[src/rtl/cordic_rr_scheduler_pkg.sv]
// Shared constants and types for the CORDIC round-robin scheduler.
// Phase format is 3.16 signed radians; tags carry up to 8 requester ids.
package cordic_rr_scheduler_pkg;

  localparam int unsigned AtanIntBits    = 3;
  localparam int unsigned AtanFracBits   = 16;
  localparam int unsigned AtanPhaseWidth = AtanIntBits + AtanFracBits;

  localparam int unsigned CordicStages = 8;
  localparam int unsigned MaxIdWidth   = 3;

  typedef struct packed {
    logic                  vld;
    logic [MaxIdWidth-1:0] id;
  } tag_t;

  // Core pipeline depth: input register, rotation stages, gain/output registers.
  function automatic int unsigned cordic_latency(input int unsigned stages);
    return stages + 3;
  endfunction

endpackage

[src/rtl/cordic_rr_scheduler_if.sv]
// Requester-side bus of the scheduler: packed operands in, shared results out.
interface cordic_rr_scheduler_if
  import cordic_rr_scheduler_pkg::*;
#(
  parameter int unsigned NUM_REQ     = 4,
  parameter int unsigned WIDTH       = 16,
  parameter int unsigned PHASE_WIDTH = AtanPhaseWidth
);

  logic [NUM_REQ-1:0]             req_valid;
  logic [NUM_REQ-1:0]             req_ready;
  logic [NUM_REQ*WIDTH-1:0]       req_x;
  logic [NUM_REQ*WIDTH-1:0]       req_y;
  logic [NUM_REQ*PHASE_WIDTH-1:0] req_phase;
  logic [NUM_REQ-1:0]             rsp_valid;
  logic [WIDTH-1:0]               rsp_x;
  logic [WIDTH-1:0]               rsp_y;
  logic [PHASE_WIDTH-1:0]         rsp_phase;

  modport master (
    output req_valid, req_x, req_y, req_phase,
    input  req_ready, rsp_valid, rsp_x, rsp_y, rsp_phase
  );

  modport slave (
    input  req_valid, req_x, req_y, req_phase,
    output req_ready, rsp_valid, rsp_x, rsp_y, rsp_phase
  );

endinterface

[src/rtl/cordic_rr_scheduler_rr_arbiter.sv]
// Round-robin arbiter: scan starts at the pointer, first valid request wins,
// pointer moves past the winner on advance and holds otherwise.
module rr_arbiter
  import cordic_rr_scheduler_pkg::*;
#(
  parameter int unsigned NUM_REQ = 4
) (
  input  logic                       in_clk,
  input  logic                       in_rst,
  input  logic [NUM_REQ-1:0]         req,
  input  logic                       advance,
  output logic [NUM_REQ-1:0]         grant,
  output logic [$clog2(NUM_REQ)-1:0] grant_id,
  output logic                       grant_valid
);

  localparam int unsigned IdWidth  = $clog2(NUM_REQ);
  localparam int unsigned SumWidth = IdWidth + 1;

  logic [IdWidth-1:0]  ptr_q, ptr_d;
  logic [SumWidth-1:0] sum;
  logic [IdWidth-1:0]  idx;

  always_comb begin
    grant       = '0;
    grant_id    = '0;
    grant_valid = 1'b0;
    sum         = '0;
    idx         = '0;
    for (int unsigned i = 0; i < NUM_REQ; i++) begin
      sum = {1'b0, ptr_q} + SumWidth'(i);
      if (sum >= SumWidth'(NUM_REQ)) begin
        sum = sum - SumWidth'(NUM_REQ);
      end
      idx = sum[IdWidth-1:0];
      if (!grant_valid && req[idx]) begin
        grant_valid = 1'b1;
        grant[idx]  = 1'b1;
        grant_id    = idx;
      end
    end
  end

  always_comb begin
    ptr_d = ptr_q;
    if (advance && grant_valid) begin
      ptr_d = (grant_id == IdWidth'(NUM_REQ - 1)) ? '0 : grant_id + IdWidth'(1);
    end
  end

  always_ff @(posedge in_clk or negedge in_rst) begin
    if (!in_rst) begin
      ptr_q <= '0;
    end else begin
      ptr_q <= ptr_d;
    end
  end

endmodule

[src/rtl/cordic_rr_scheduler.sv]
// Shares one fixed-latency CORDIC core among NUM_REQ requesters; tags each
// issued op with its requester id and routes the core result back to it.
module cordic_rr_scheduler
  import cordic_rr_scheduler_pkg::*;
#(
  parameter int unsigned NUM_REQ     = 4,
  parameter int unsigned WIDTH       = 16,
  parameter int unsigned PHASE_WIDTH = AtanPhaseWidth,
  parameter int unsigned LATENCY     = cordic_latency(CordicStages),
  parameter int unsigned ISSUE_SKEW  = 1
) (
  input  logic                            in_clk,
  input  logic                            in_rst,
  cordic_rr_scheduler_if.slave            bus,
  output logic                            cordic_enable,
  output logic [WIDTH-1:0]                cordic_x,
  output logic [WIDTH-1:0]                cordic_y,
  output logic [PHASE_WIDTH-1:0]          cordic_phase,
  input  logic                            cordic_valid,
  input  logic [WIDTH-1:0]                cordic_rx,
  input  logic [WIDTH-1:0]                cordic_ry,
  input  logic [PHASE_WIDTH-1:0]          cordic_rphase,
  output logic [$clog2(LATENCY+2)-1:0]    inflight,
  output logic                            err_sticky
);

  localparam int unsigned IdWidth  = $clog2(NUM_REQ);
  localparam int unsigned CntWidth = $clog2(LATENCY + 2);

  logic [NUM_REQ-1:0] grant;
  logic [IdWidth-1:0] grant_id;
  logic               accept;

  rr_arbiter #(
    .NUM_REQ (NUM_REQ)
  ) u_arbiter (
    .in_clk      (in_clk),
    .in_rst      (in_rst),
    .req         (bus.req_valid),
    .advance     (accept),
    .grant       (grant),
    .grant_id    (grant_id),
    .grant_valid (accept)
  );

  assign bus.req_ready = grant;

  logic [WIDTH-1:0]       sel_x, sel_y;
  logic [PHASE_WIDTH-1:0] sel_phase;

  always_comb begin
    sel_x     = bus.req_x[grant_id*WIDTH +: WIDTH];
    sel_y     = bus.req_y[grant_id*WIDTH +: WIDTH];
    sel_phase = bus.req_phase[grant_id*PHASE_WIDTH +: PHASE_WIDTH];
  end

  // Stage 0 captures at accept and holds; later stages only add skew.
  logic [WIDTH-1:0]       opx_q [ISSUE_SKEW+1];
  logic [WIDTH-1:0]       opy_q [ISSUE_SKEW+1];
  logic [PHASE_WIDTH-1:0] opp_q [ISSUE_SKEW+1];

  always_ff @(posedge in_clk or negedge in_rst) begin
    if (!in_rst) begin
      for (int i = 0; i <= int'(ISSUE_SKEW); i++) begin
        opx_q[i] <= '0;
        opy_q[i] <= '0;
        opp_q[i] <= '0;
      end
    end else begin
      if (accept) begin
        opx_q[0] <= sel_x;
        opy_q[0] <= sel_y;
        opp_q[0] <= sel_phase;
      end
      for (int i = 1; i <= int'(ISSUE_SKEW); i++) begin
        opx_q[i] <= opx_q[i-1];
        opy_q[i] <= opy_q[i-1];
        opp_q[i] <= opp_q[i-1];
      end
    end
  end

  assign cordic_x     = opx_q[ISSUE_SKEW];
  assign cordic_y     = opy_q[ISSUE_SKEW];
  assign cordic_phase = opp_q[ISSUE_SKEW];

  // issue_q is the enable-cycle tag; tag_q follows it so the tail lines up
  // with core out_valid LATENCY cycles after cordic_enable.
  tag_t issue_d, issue_q;
  tag_t tag_q [LATENCY];
  tag_t tail;

  always_comb begin
    issue_d     = '0;
    issue_d.vld = accept;
    issue_d.id  = MaxIdWidth'(grant_id);
  end

  always_ff @(posedge in_clk or negedge in_rst) begin
    if (!in_rst) begin
      issue_q <= '0;
      for (int i = 0; i < int'(LATENCY); i++) begin
        tag_q[i] <= '0;
      end
    end else begin
      issue_q  <= issue_d;
      tag_q[0] <= issue_q;
      for (int i = 1; i < int'(LATENCY); i++) begin
        tag_q[i] <= tag_q[i-1];
      end
    end
  end

  assign cordic_enable = issue_q.vld;
  assign tail          = tag_q[LATENCY-1];

  logic                   rsp_hit, mismatch;
  logic [NUM_REQ-1:0]     rsp_valid_d, rsp_valid_q;
  logic [WIDTH-1:0]       rsp_x_q, rsp_y_q;
  logic [PHASE_WIDTH-1:0] rsp_phase_q;
  logic [CntWidth-1:0]    inflight_d, inflight_q;
  logic                   err_q;

  always_comb begin
    rsp_hit     = tail.vld & cordic_valid;
    mismatch    = tail.vld ^ cordic_valid;
    rsp_valid_d = rsp_hit ? (NUM_REQ'(1) << tail.id) : '0;
  end

  always_comb begin
    inflight_d = inflight_q;
    case ({accept, tail.vld})
      2'b10:   inflight_d = inflight_q + CntWidth'(1);
      2'b01:   inflight_d = inflight_q - CntWidth'(1);
      default: inflight_d = inflight_q;
    endcase
  end

  always_ff @(posedge in_clk or negedge in_rst) begin
    if (!in_rst) begin
      rsp_valid_q <= '0;
      rsp_x_q     <= '0;
      rsp_y_q     <= '0;
      rsp_phase_q <= '0;
      inflight_q  <= '0;
      err_q       <= 1'b0;
    end else begin
      rsp_valid_q <= rsp_valid_d;
      if (rsp_hit) begin
        rsp_x_q     <= cordic_rx;
        rsp_y_q     <= cordic_ry;
        rsp_phase_q <= cordic_rphase;
      end
      inflight_q <= inflight_d;
      err_q      <= err_q | mismatch;
    end
  end

  assign bus.rsp_valid = rsp_valid_q;
  assign bus.rsp_x     = rsp_x_q;
  assign bus.rsp_y     = rsp_y_q;
  assign bus.rsp_phase = rsp_phase_q;
  assign inflight      = inflight_q;
  assign err_sticky    = err_q;

endmodule

[src/flat_wrapper.sv]
// flat-port wrapper written by rule: the top's interface ports become plain ports
module cordic_rr_scheduler_flat import cordic_rr_scheduler_pkg::*;
#(
  parameter int unsigned NUM_REQ     = 4,
  parameter int unsigned WIDTH       = 16,
  parameter int unsigned PHASE_WIDTH = AtanPhaseWidth,
  parameter int unsigned LATENCY     = cordic_latency(CordicStages),
  parameter int unsigned ISSUE_SKEW  = 1
)
  (in_clk, in_rst, cordic_enable, cordic_x, cordic_y, cordic_phase, cordic_valid, cordic_rx, cordic_ry, cordic_rphase, inflight, err_sticky, bus_req_valid, bus_req_x, bus_req_y, bus_req_phase, bus_req_ready, bus_rsp_valid, bus_rsp_x, bus_rsp_y, bus_rsp_phase);
  cordic_rr_scheduler_if #(.NUM_REQ(NUM_REQ), .WIDTH(WIDTH), .PHASE_WIDTH(PHASE_WIDTH)) bus_i ();
  input  logic in_clk;
  input  logic in_rst;
  output logic cordic_enable;
  output logic [WIDTH-1:0] cordic_x;
  output logic [WIDTH-1:0] cordic_y;
  output logic [PHASE_WIDTH-1:0] cordic_phase;
  input  logic cordic_valid;
  input  logic [WIDTH-1:0] cordic_rx;
  input  logic [WIDTH-1:0] cordic_ry;
  input  logic [PHASE_WIDTH-1:0] cordic_rphase;
  output logic [$clog2(LATENCY+2)-1:0] inflight;
  output logic err_sticky;
  input wire logic [$bits(bus_i.req_valid)-1:0] bus_req_valid;
  input wire logic [$bits(bus_i.req_x)-1:0] bus_req_x;
  input wire logic [$bits(bus_i.req_y)-1:0] bus_req_y;
  input wire logic [$bits(bus_i.req_phase)-1:0] bus_req_phase;
  output wire logic [$bits(bus_i.req_ready)-1:0] bus_req_ready;
  output wire logic [$bits(bus_i.rsp_valid)-1:0] bus_rsp_valid;
  output wire logic [$bits(bus_i.rsp_x)-1:0] bus_rsp_x;
  output wire logic [$bits(bus_i.rsp_y)-1:0] bus_rsp_y;
  output wire logic [$bits(bus_i.rsp_phase)-1:0] bus_rsp_phase;
  assign bus_i.req_valid = bus_req_valid;
  assign bus_i.req_x = bus_req_x;
  assign bus_i.req_y = bus_req_y;
  assign bus_i.req_phase = bus_req_phase;
  assign bus_req_ready = bus_i.req_ready;
  assign bus_rsp_valid = bus_i.rsp_valid;
  assign bus_rsp_x = bus_i.rsp_x;
  assign bus_rsp_y = bus_i.rsp_y;
  assign bus_rsp_phase = bus_i.rsp_phase;
  cordic_rr_scheduler #(.NUM_REQ(NUM_REQ), .WIDTH(WIDTH), .PHASE_WIDTH(PHASE_WIDTH), .LATENCY(LATENCY), .ISSUE_SKEW(ISSUE_SKEW)) u_core (.in_clk(in_clk), .in_rst(in_rst), .bus(bus_i), .cordic_enable(cordic_enable), .cordic_x(cordic_x), .cordic_y(cordic_y), .cordic_phase(cordic_phase), .cordic_valid(cordic_valid), .cordic_rx(cordic_rx), .cordic_ry(cordic_ry), .cordic_rphase(cordic_rphase), .inflight(inflight), .err_sticky(err_sticky));
endmodule
[config.mk]
export PLATFORM = asap7
export DESIGN_NAME = cordic_rr_scheduler_flat
export DESIGN_NICKNAME = d
export VERILOG_FILES = /design/src/rtl/cordic_rr_scheduler_pkg.sv /design/src/rtl/cordic_rr_scheduler_if.sv /design/src/rtl/cordic_rr_scheduler_rr_arbiter.sv /design/src/rtl/cordic_rr_scheduler.sv /design/src/flat_wrapper.sv
export SDC_FILE = /design/constraint.sdc
export NUM_CORES = 1
export LEC_CHECK = 0
export BUFFER_PORTS_ARGS = -buffer_cell BUFx4_ASAP7_75t_R
export CAP_MARGIN = 25
export CORE_MARGIN = 1
export CORE_UTILIZATION = 41
export CORNER = TC
export DETAILED_ROUTE_END_ITERATION = 8
export PLACE_DENSITY = 0.68
export REMOVE_ABC_BUFFERS = 1
export SLEW_MARGIN = 20
export SYNTH_ARGS = -nofsm -noshare
export SYNTH_HDL_FRONTEND = slang
export SYNTH_SLANG_ARGS = --single-unit
[constraint.sdc]
# times in ps, capacitances in fF
create_clock -name in_clk -period 462 [get_ports in_clk]
set_clock_uncertainty 15 [all_clocks]
set_input_delay 23.1 -clock in_clk [delete_from_list [all_inputs] [get_ports in_clk]]
set_output_delay 23.1 -clock in_clk [all_outputs]
set_load 0.5 [all_outputs]
==> impl_metrics.toml, run 1 <==
[floorplan]
rows = 68
core_area_um2 = 341
dieHeight_um = 20.6
start_util_pct = 41.8
ioPinCount = 378
die_w_um = 20.6
die-area_um2 = 426

[global_route]
grt_pass1_vias = 12000
grt_start_max_net_pins = 86
grt-ovfl-total = 0
grt_pass1_wl_um = 6200
grt_usage_pct = 11.4

[route]
viasPerCell = 6.49
drc = 0
first_iter_violations = 414
antenna_left = 0
wl_per_cell_um = 2.04
drt-total-wl_um = 4150
drt_pass1_iterations = 4
m3_length_um = 1920
wirelength_m2_um = 1350
vias = 13200
m4_length_um = 711

[logic_synthesis]
synth_area_leader_cell = "DFFASRHQNx1"
yosysTopAreaCellShare_pct = 53.2
ys_types = 28
yosysSeqAreaShare_pct = 53.2
synth_common_cells = "INVx1, DFFASRHQNx1, AO21x1, BUFx2, OA211x2"
synthFlopType = "DFFASRHQNx1"
syn_avg_cell_area_um2 = 0.143
synth_most_common_cell = "INVx1"
synth_seq_cells = 200
synthArstFlopShare_pct = 100
ys_warn_count = 1
syn_area_um2 = 142
netlist_top_cells_area = "DFFASRHQNx1, AO21x1, OA211x2"
syn_inst = 996

[clock_tree]
cts.sinks = 200
cts.root.buffer_cell = "BUFx4"
h-tree-depth = 4
numCtsBuffers = 17
clk_pin_slew_ps = 19
cts_setup_buffers = 0
cts_buffer_depth = 2
insertion_delay_ps = 87
cts_tree = "done"

[setup_path]
cp-end-kind = "output pin"
critical_path_required_ps = 424
cp.arrival_ps = 398
crit_path_max_fanout = 56
startpoint_type = "register"
path_class = "reg -> out"

[place]
placed_area_um2 = 185
dp_hpwl_um = 2660
io_buffers = 377
gp_congestion = 0.560

[sta]
maxSlewViolCount = 0
slew_headroom_pct = 32.6
tightest_slew_ps = 216
hold_slack_ps = 1.23
fin_crit_ps = 436
setup_violations = 0
final.period_utilization_pct = 94.5
rsz0062_at_grt = "false"
max_freq_ghz = 2.29
hold_violations = 0

[finish]
final_nets = 2151
diodes = 0
drive_gt1_share_pct = 50.5
postLayoutCellArea_um2 = 220
areaGrowthSynthToFinish_pct = 54.8

[power_and_ir_drop]
p_comb_share_pct = 42.8
fin_total_pwr_mw = 2.12
p_sw_share_pct = 30.9
netSwitchingPower_uw = 654
p_int_mw = 1.47
ir_worst_vdd_uv = 3990
p_clk_share_pct = 18.4
power_density_nw_per_um2 = 9620
pwr-share-seq_pct = 38.8
leakagePower_nw = 162

[status]
status = "finished, final reports clean"

[min_path]
hp-class = "in -> async"

[job]
max_cap_viol_count = 0
layout by cell type, fill, tap and decap left out, types with 2 or more instances in the layout:
cell type / instances
AND2x2: 5
OR3x1: 2
INVx2: 2
BUFx4: 377
NOR2x1: 55
INVx1: 205
INVx6: 4
OA21x2: 6
AND4x1: 3
BUFx10: 20
AO221x1: 52
OA211x2: 103
DFFASRHQNx1: 200
AND3x1: 55
XNOR2x2: 4
BUFx3: 9
TIEHIx1: 200
BUFx6f: 5
INVx4: 2
BUFx2: 414
AO21x1: 158
NAND2x1: 4
per-layer routing:
metal	GRT usage (%)	share of wire, %
M3	21.9	46
M2	23.7	33
M4	7.44	17
M5	3.05	3.8
M7	0	0
M6	0	0
final cells by class:
class / instances / area, um2
clock buffers: 22 / 4.13
clock inverters: 9 / 1.41
fillers: 1603 / 121
inverters: 207 / 9.08
multi-input cells: 457 / 46.9
flip-flops and latches: 200 / 75.8
well taps: 136 / 3.97
tie cells: 200 / 8.75
repair buffers: 805 / 70.4
flip-flops by register name, summed over array words and instances (netlist names):
register,flops
u_core.err_sticky,1
u_core.bus.rsp_x,16
u_core.u_arbiter.ptr_q,2
u_core.issue_q,2
u_core.inflight,4
u_core.opp_q,19
u_core.cordic_x,16
u_core.cordic_phase,19
u_core.bus.rsp_phase,19
u_core.cordic_enable,1
u_core.bus.rsp_valid,4
u_core.tag_q,33
u_core.opx_q,16
u_core.bus.rsp_y,16
u_core.opy_q,16
u_core.cordic_y,16
power by group through the flow:
| stage | registers, mW | logic (mW) | clock network, mW |
|---|---|---|---|
| 2_1_floorplan | 0.825 | 0.438 | 0 |
| 3_3_place_gp | 0.834 | 0.734 | 0 |
| 3_5_place_dp | 0.837 | 0.740 | 0 |
| 4_1_cts | 0.824 | 0.873 | 0.394 |
| 5_1_grt | 0.833 | 0.949 | 0.408 |
| 6_report | 0.823 | 0.907 | 0.391 |
final timing paths:
kind / start / cells past startpoint / slack (ps) / end
min in group in_clk: bus_req_phase[2] / 5 / 7 / u_core.opp_q[21]
max: u_core.u_arbiter.ptr_q[1] / 6 / 26 / bus_req_ready[3]
min: in_rst / 5 / 1 / u_core.bus.rsp_x[10]
max in group asynchronous: in_rst / 5 / 359 / u_core.cordic_x[7]
min reg2reg: u_core.tag_q[17] / 1 / 27 / u_core.tag_q[13]
max reg2reg: u_core.u_arbiter.ptr_q[1] / 8 / 38 / u_core.opx_q[23]
metrics by stage:
step	setup WS (ps)	util, %	instances	setup TNS (ps)
floorplan	-147	-	1064	-7785
global placement	86.9	54.2	1593	0
detailed placement	78.5	54.2	1593	0
CTS	10.8	62.9	1953	0
global route	8.09	64.6	2036	0
finish	25.5	64.6	2036	0
critical path: stages (launching register included):
cell and delay (ps):
DFFASRHQNx1 89, INVx1 31, AND3x1 32, AOI221x1 21, BUFx4f 60, AND2x2 43
BUFx4 26
cells by family (layout without fill, tap and decap cells):
family | Yosys count | count (layout) | share of synthesized area [%]
other cells | 1 | 200 | 0.0307
flops | 200 | 200 | 53.2
simple gates | 127 | 127 | 7.85
fa+ha+maj | 1 | 1 | 0.143
compound gates | 325 | 325 | 24.5
xor+xnor | 4 | 4 | 0.450
buf+inv | 338 | 1043 | 13.8
repair_timing:
action,CTS,global route
setup endpoints to repair,0,3
endpoints found under the hold margin,141,54
hold buffers,329,83
gates resized for setup,0,2
Note: power is estimated with default switching activity, not from simulation.
==> run 2: changes to the inputs <==
- PLACE_DENSITY: 0.68 -> default
- PLACE_DENSITY_LB_ADDON: default -> 0.15
- TNS_END_PERCENT: default -> 10
==> run 2 against run 1 <==
Against the previous run: clock-buffer cell count down 2; flip-flop and latch count unchanged; sequential power about the same; design area up 0.44%; worst setup slack worse by 6.6 ps; power up 0.11%; non-clock buffer count up 5; clock power about the same; combinational power about the same; critical path type unchanged.
==> impl_metrics.toml, run 2 (synthesized netlist as in run 1, its figures left out) <==
[setup_path]
path_class = "reg -> out"
crit_path_max_fanout = 27
cp.arrival_ps = 405
cpPeakStageDelay_ps = 88
path_cells = "AND3x1 -> AO221x1 -> OR3x4 -> BUFx6f -> NOR2x1 -> BUFx4"
r2r_cells = 8
crit_start = "u_core.u_arbiter.ptr_q[1]"
r2r_slack_ps = 60
crit_slowest_cell = "DFFASRHQNx1"
cp-end-kind = "output pin"
crit_end = "bus_req_ready[2]"
critical_path_required_ps = 424
startpoint_type = "register"
rr_startpoint = "u_core.u_arbiter.ptr_q[1]"
r2r-end = "u_core.opy_q[25]"

[sta]
slew_headroom_pct = 29.8
final.period_utilization_pct = 95.9
maxSlewViolCount = 0
setup_violations = 0
rsz0062_at_grt = "false"
hold_violations = 0
tightest_slew_ps = 225
max_freq_ghz = 2.26
fin_crit_ps = 443

[clock_tree]
h-tree-depth = 4
cts.sinks = 200
numCtsBuffers = 17
cts_setup_buffers = 0
insertion_delay_ps = 87
cts.root.buffer_cell = "BUFx4"
clk_pin_slew_ps = 23
cts_buffer_depth = 2
cts_tree = "done"

[global_route]
grt_start_max_net_pins = 60
grt_usage_pct = 10.8
grt_pass1_vias = 11900
grt-ovfl-total = 0
grt_pass1_wl_um = 5970

[place]
dpl.cell_count = 1597
io_buffers = 377
gp_congestion = 0.564
dp_hpwl_um = 2550

[route]
drc = 0
wl_per_cell_um = 1.91
antenna_left = 0
viasPerCell = 6.35
vias = 13000
drt_pass1_iterations = 4
drt-total-wl_um = 3910
first_iter_violations = 425

[finish]
fillers = 1746
largest_register_ffs = 33
areaGrowthSynthToFinish_pct = 55.4
diodes = 0
largest_register = "u_core.tag_q"
final_cells = 2042
utilization_pct = 64.9
final_common_cell = "BUFx2"
multi_input_area_um2 = 47.0
seqCellArea_um2 = 75.8
drive_gt1_share_pct = 50.7
final_nets = 2156
final_cell_mix = "BUFx2, BUFx4, INVx1"

[min_path]
min-delay-start = "bus_req_y[5]"
hp-class = "in -> reg"

[power_and_ir_drop]
p_int_mw = 1.47
p_sw_share_pct = 30.9
power_density_nw_per_um2 = 9590
pwr-share-seq_pct = 38.8
ir_worst_vdd_uv = 3840
netSwitchingPower_uw = 656
p_comb_share_pct = 42.7
leakagePower_nw = 163
p_clk_share_pct = 18.5

[floorplan]
dieHeight_um = 20.6
die_w_um = 20.6
core_area_um2 = 341
ioPinCount = 378
die-area_um2 = 426
start_util_pct = 41.8
rows = 68

[status]
status = "finished, final reports clean"

[job]
max_cap_viol_count = 0
==> run 2: cell types whose count changed in the layout (fill, tap and decap cells not counted), moves of 2 or more <==
cell,delta
BUFx8,+2
BUFx10,-3
INVx3,+3
BUFx6f,+2
INVx4,-2
CKINVDCx5p33,+2
INVx6,-2
BUFx3,+3
==> run 2: final cells by class <==
cell class | count | area share [%]
sequential | 200 | 34.2
clock inverter | 12 | 0.955
inverter | 207 | 4.11
tie | 200 | 3.95
timing repair buffer | 810 | 32.0
multi-input combinational | 457 | 21.2
tap | 136 | 1.79
clock buffer | 20 | 1.77
==> run 2: through the flow <==
stage | cell area (um2) | hold WS, ps | total power, mW | setup TNS [ps] | setup WS (ps)
finish | 221 | 4.19 | 2.12 | 0 | 18.9
floorplan | 141 | -13.1 | 1.26 | -7785 | -147
global placement | 185 | 29.1 | 1.57 | 0 | 96.2
global route | 221 | -0.550 | 2.20 | 0 | 1.49
CTS | 215 | -32.3 | 2.10 | 0 | 1.90
detailed placement | 185 | 29.8 | 1.58 | 0 | 88.3
==> run 2: worst max-delay path, delay by kind of cell (launching register included) <==
| family | cells | cell delay (ps) |
|---|---|---|
| compound gates | 1 | 35 |
| buf+inv | 2 | 70 |
| flops | 1 | 88 |
| simple gates | 3 | 118 |
==> run 2: what timing repair did <==
item | CTS | global route
hold buffers | 329 | 84
resized for setup | 0 | 3
endpoints found under the setup margin | 0 | 3
hold endpoints to repair | 151 | 54
==> run 2: worst min-delay path by stage <==
stage,slack (ps),cells past startpoint,endpoint
floorplan,-13,0,u_core.bus.rsp_phase[0]
global placement,29,1,u_core.bus.rsp_y[12]
detailed placement,30,1,u_core.bus.rsp_y[0]
CTS,-32,3,u_core.opp_q[35]
global route,-0.5,5,u_core.opp_q[20]
finish,4,5,u_core.opy_q[21]
==> run 2: power groups by stage <==
stage          registers (mW)  logic (mW)  clock network, mW
2_1_floorplan           0.825       0.438                  0
3_3_place_gp            0.834       0.740                  0
3_5_place_dp            0.837       0.745                  0
4_1_cts                 0.825       0.879              0.400
5_1_grt                 0.833       0.953              0.412
6_report                0.823       0.907              0.392
==> run 2: routing by layer <==
layer	vias to the layer above	global-route usage, %	routed length, um
M1	4854	-	-
M2	6832	23.0	1350
M3	1102	20.4	1780
M4	179	6.27	592
M5	2	3.84	190
M6	2	0	0
M7	-	0	1
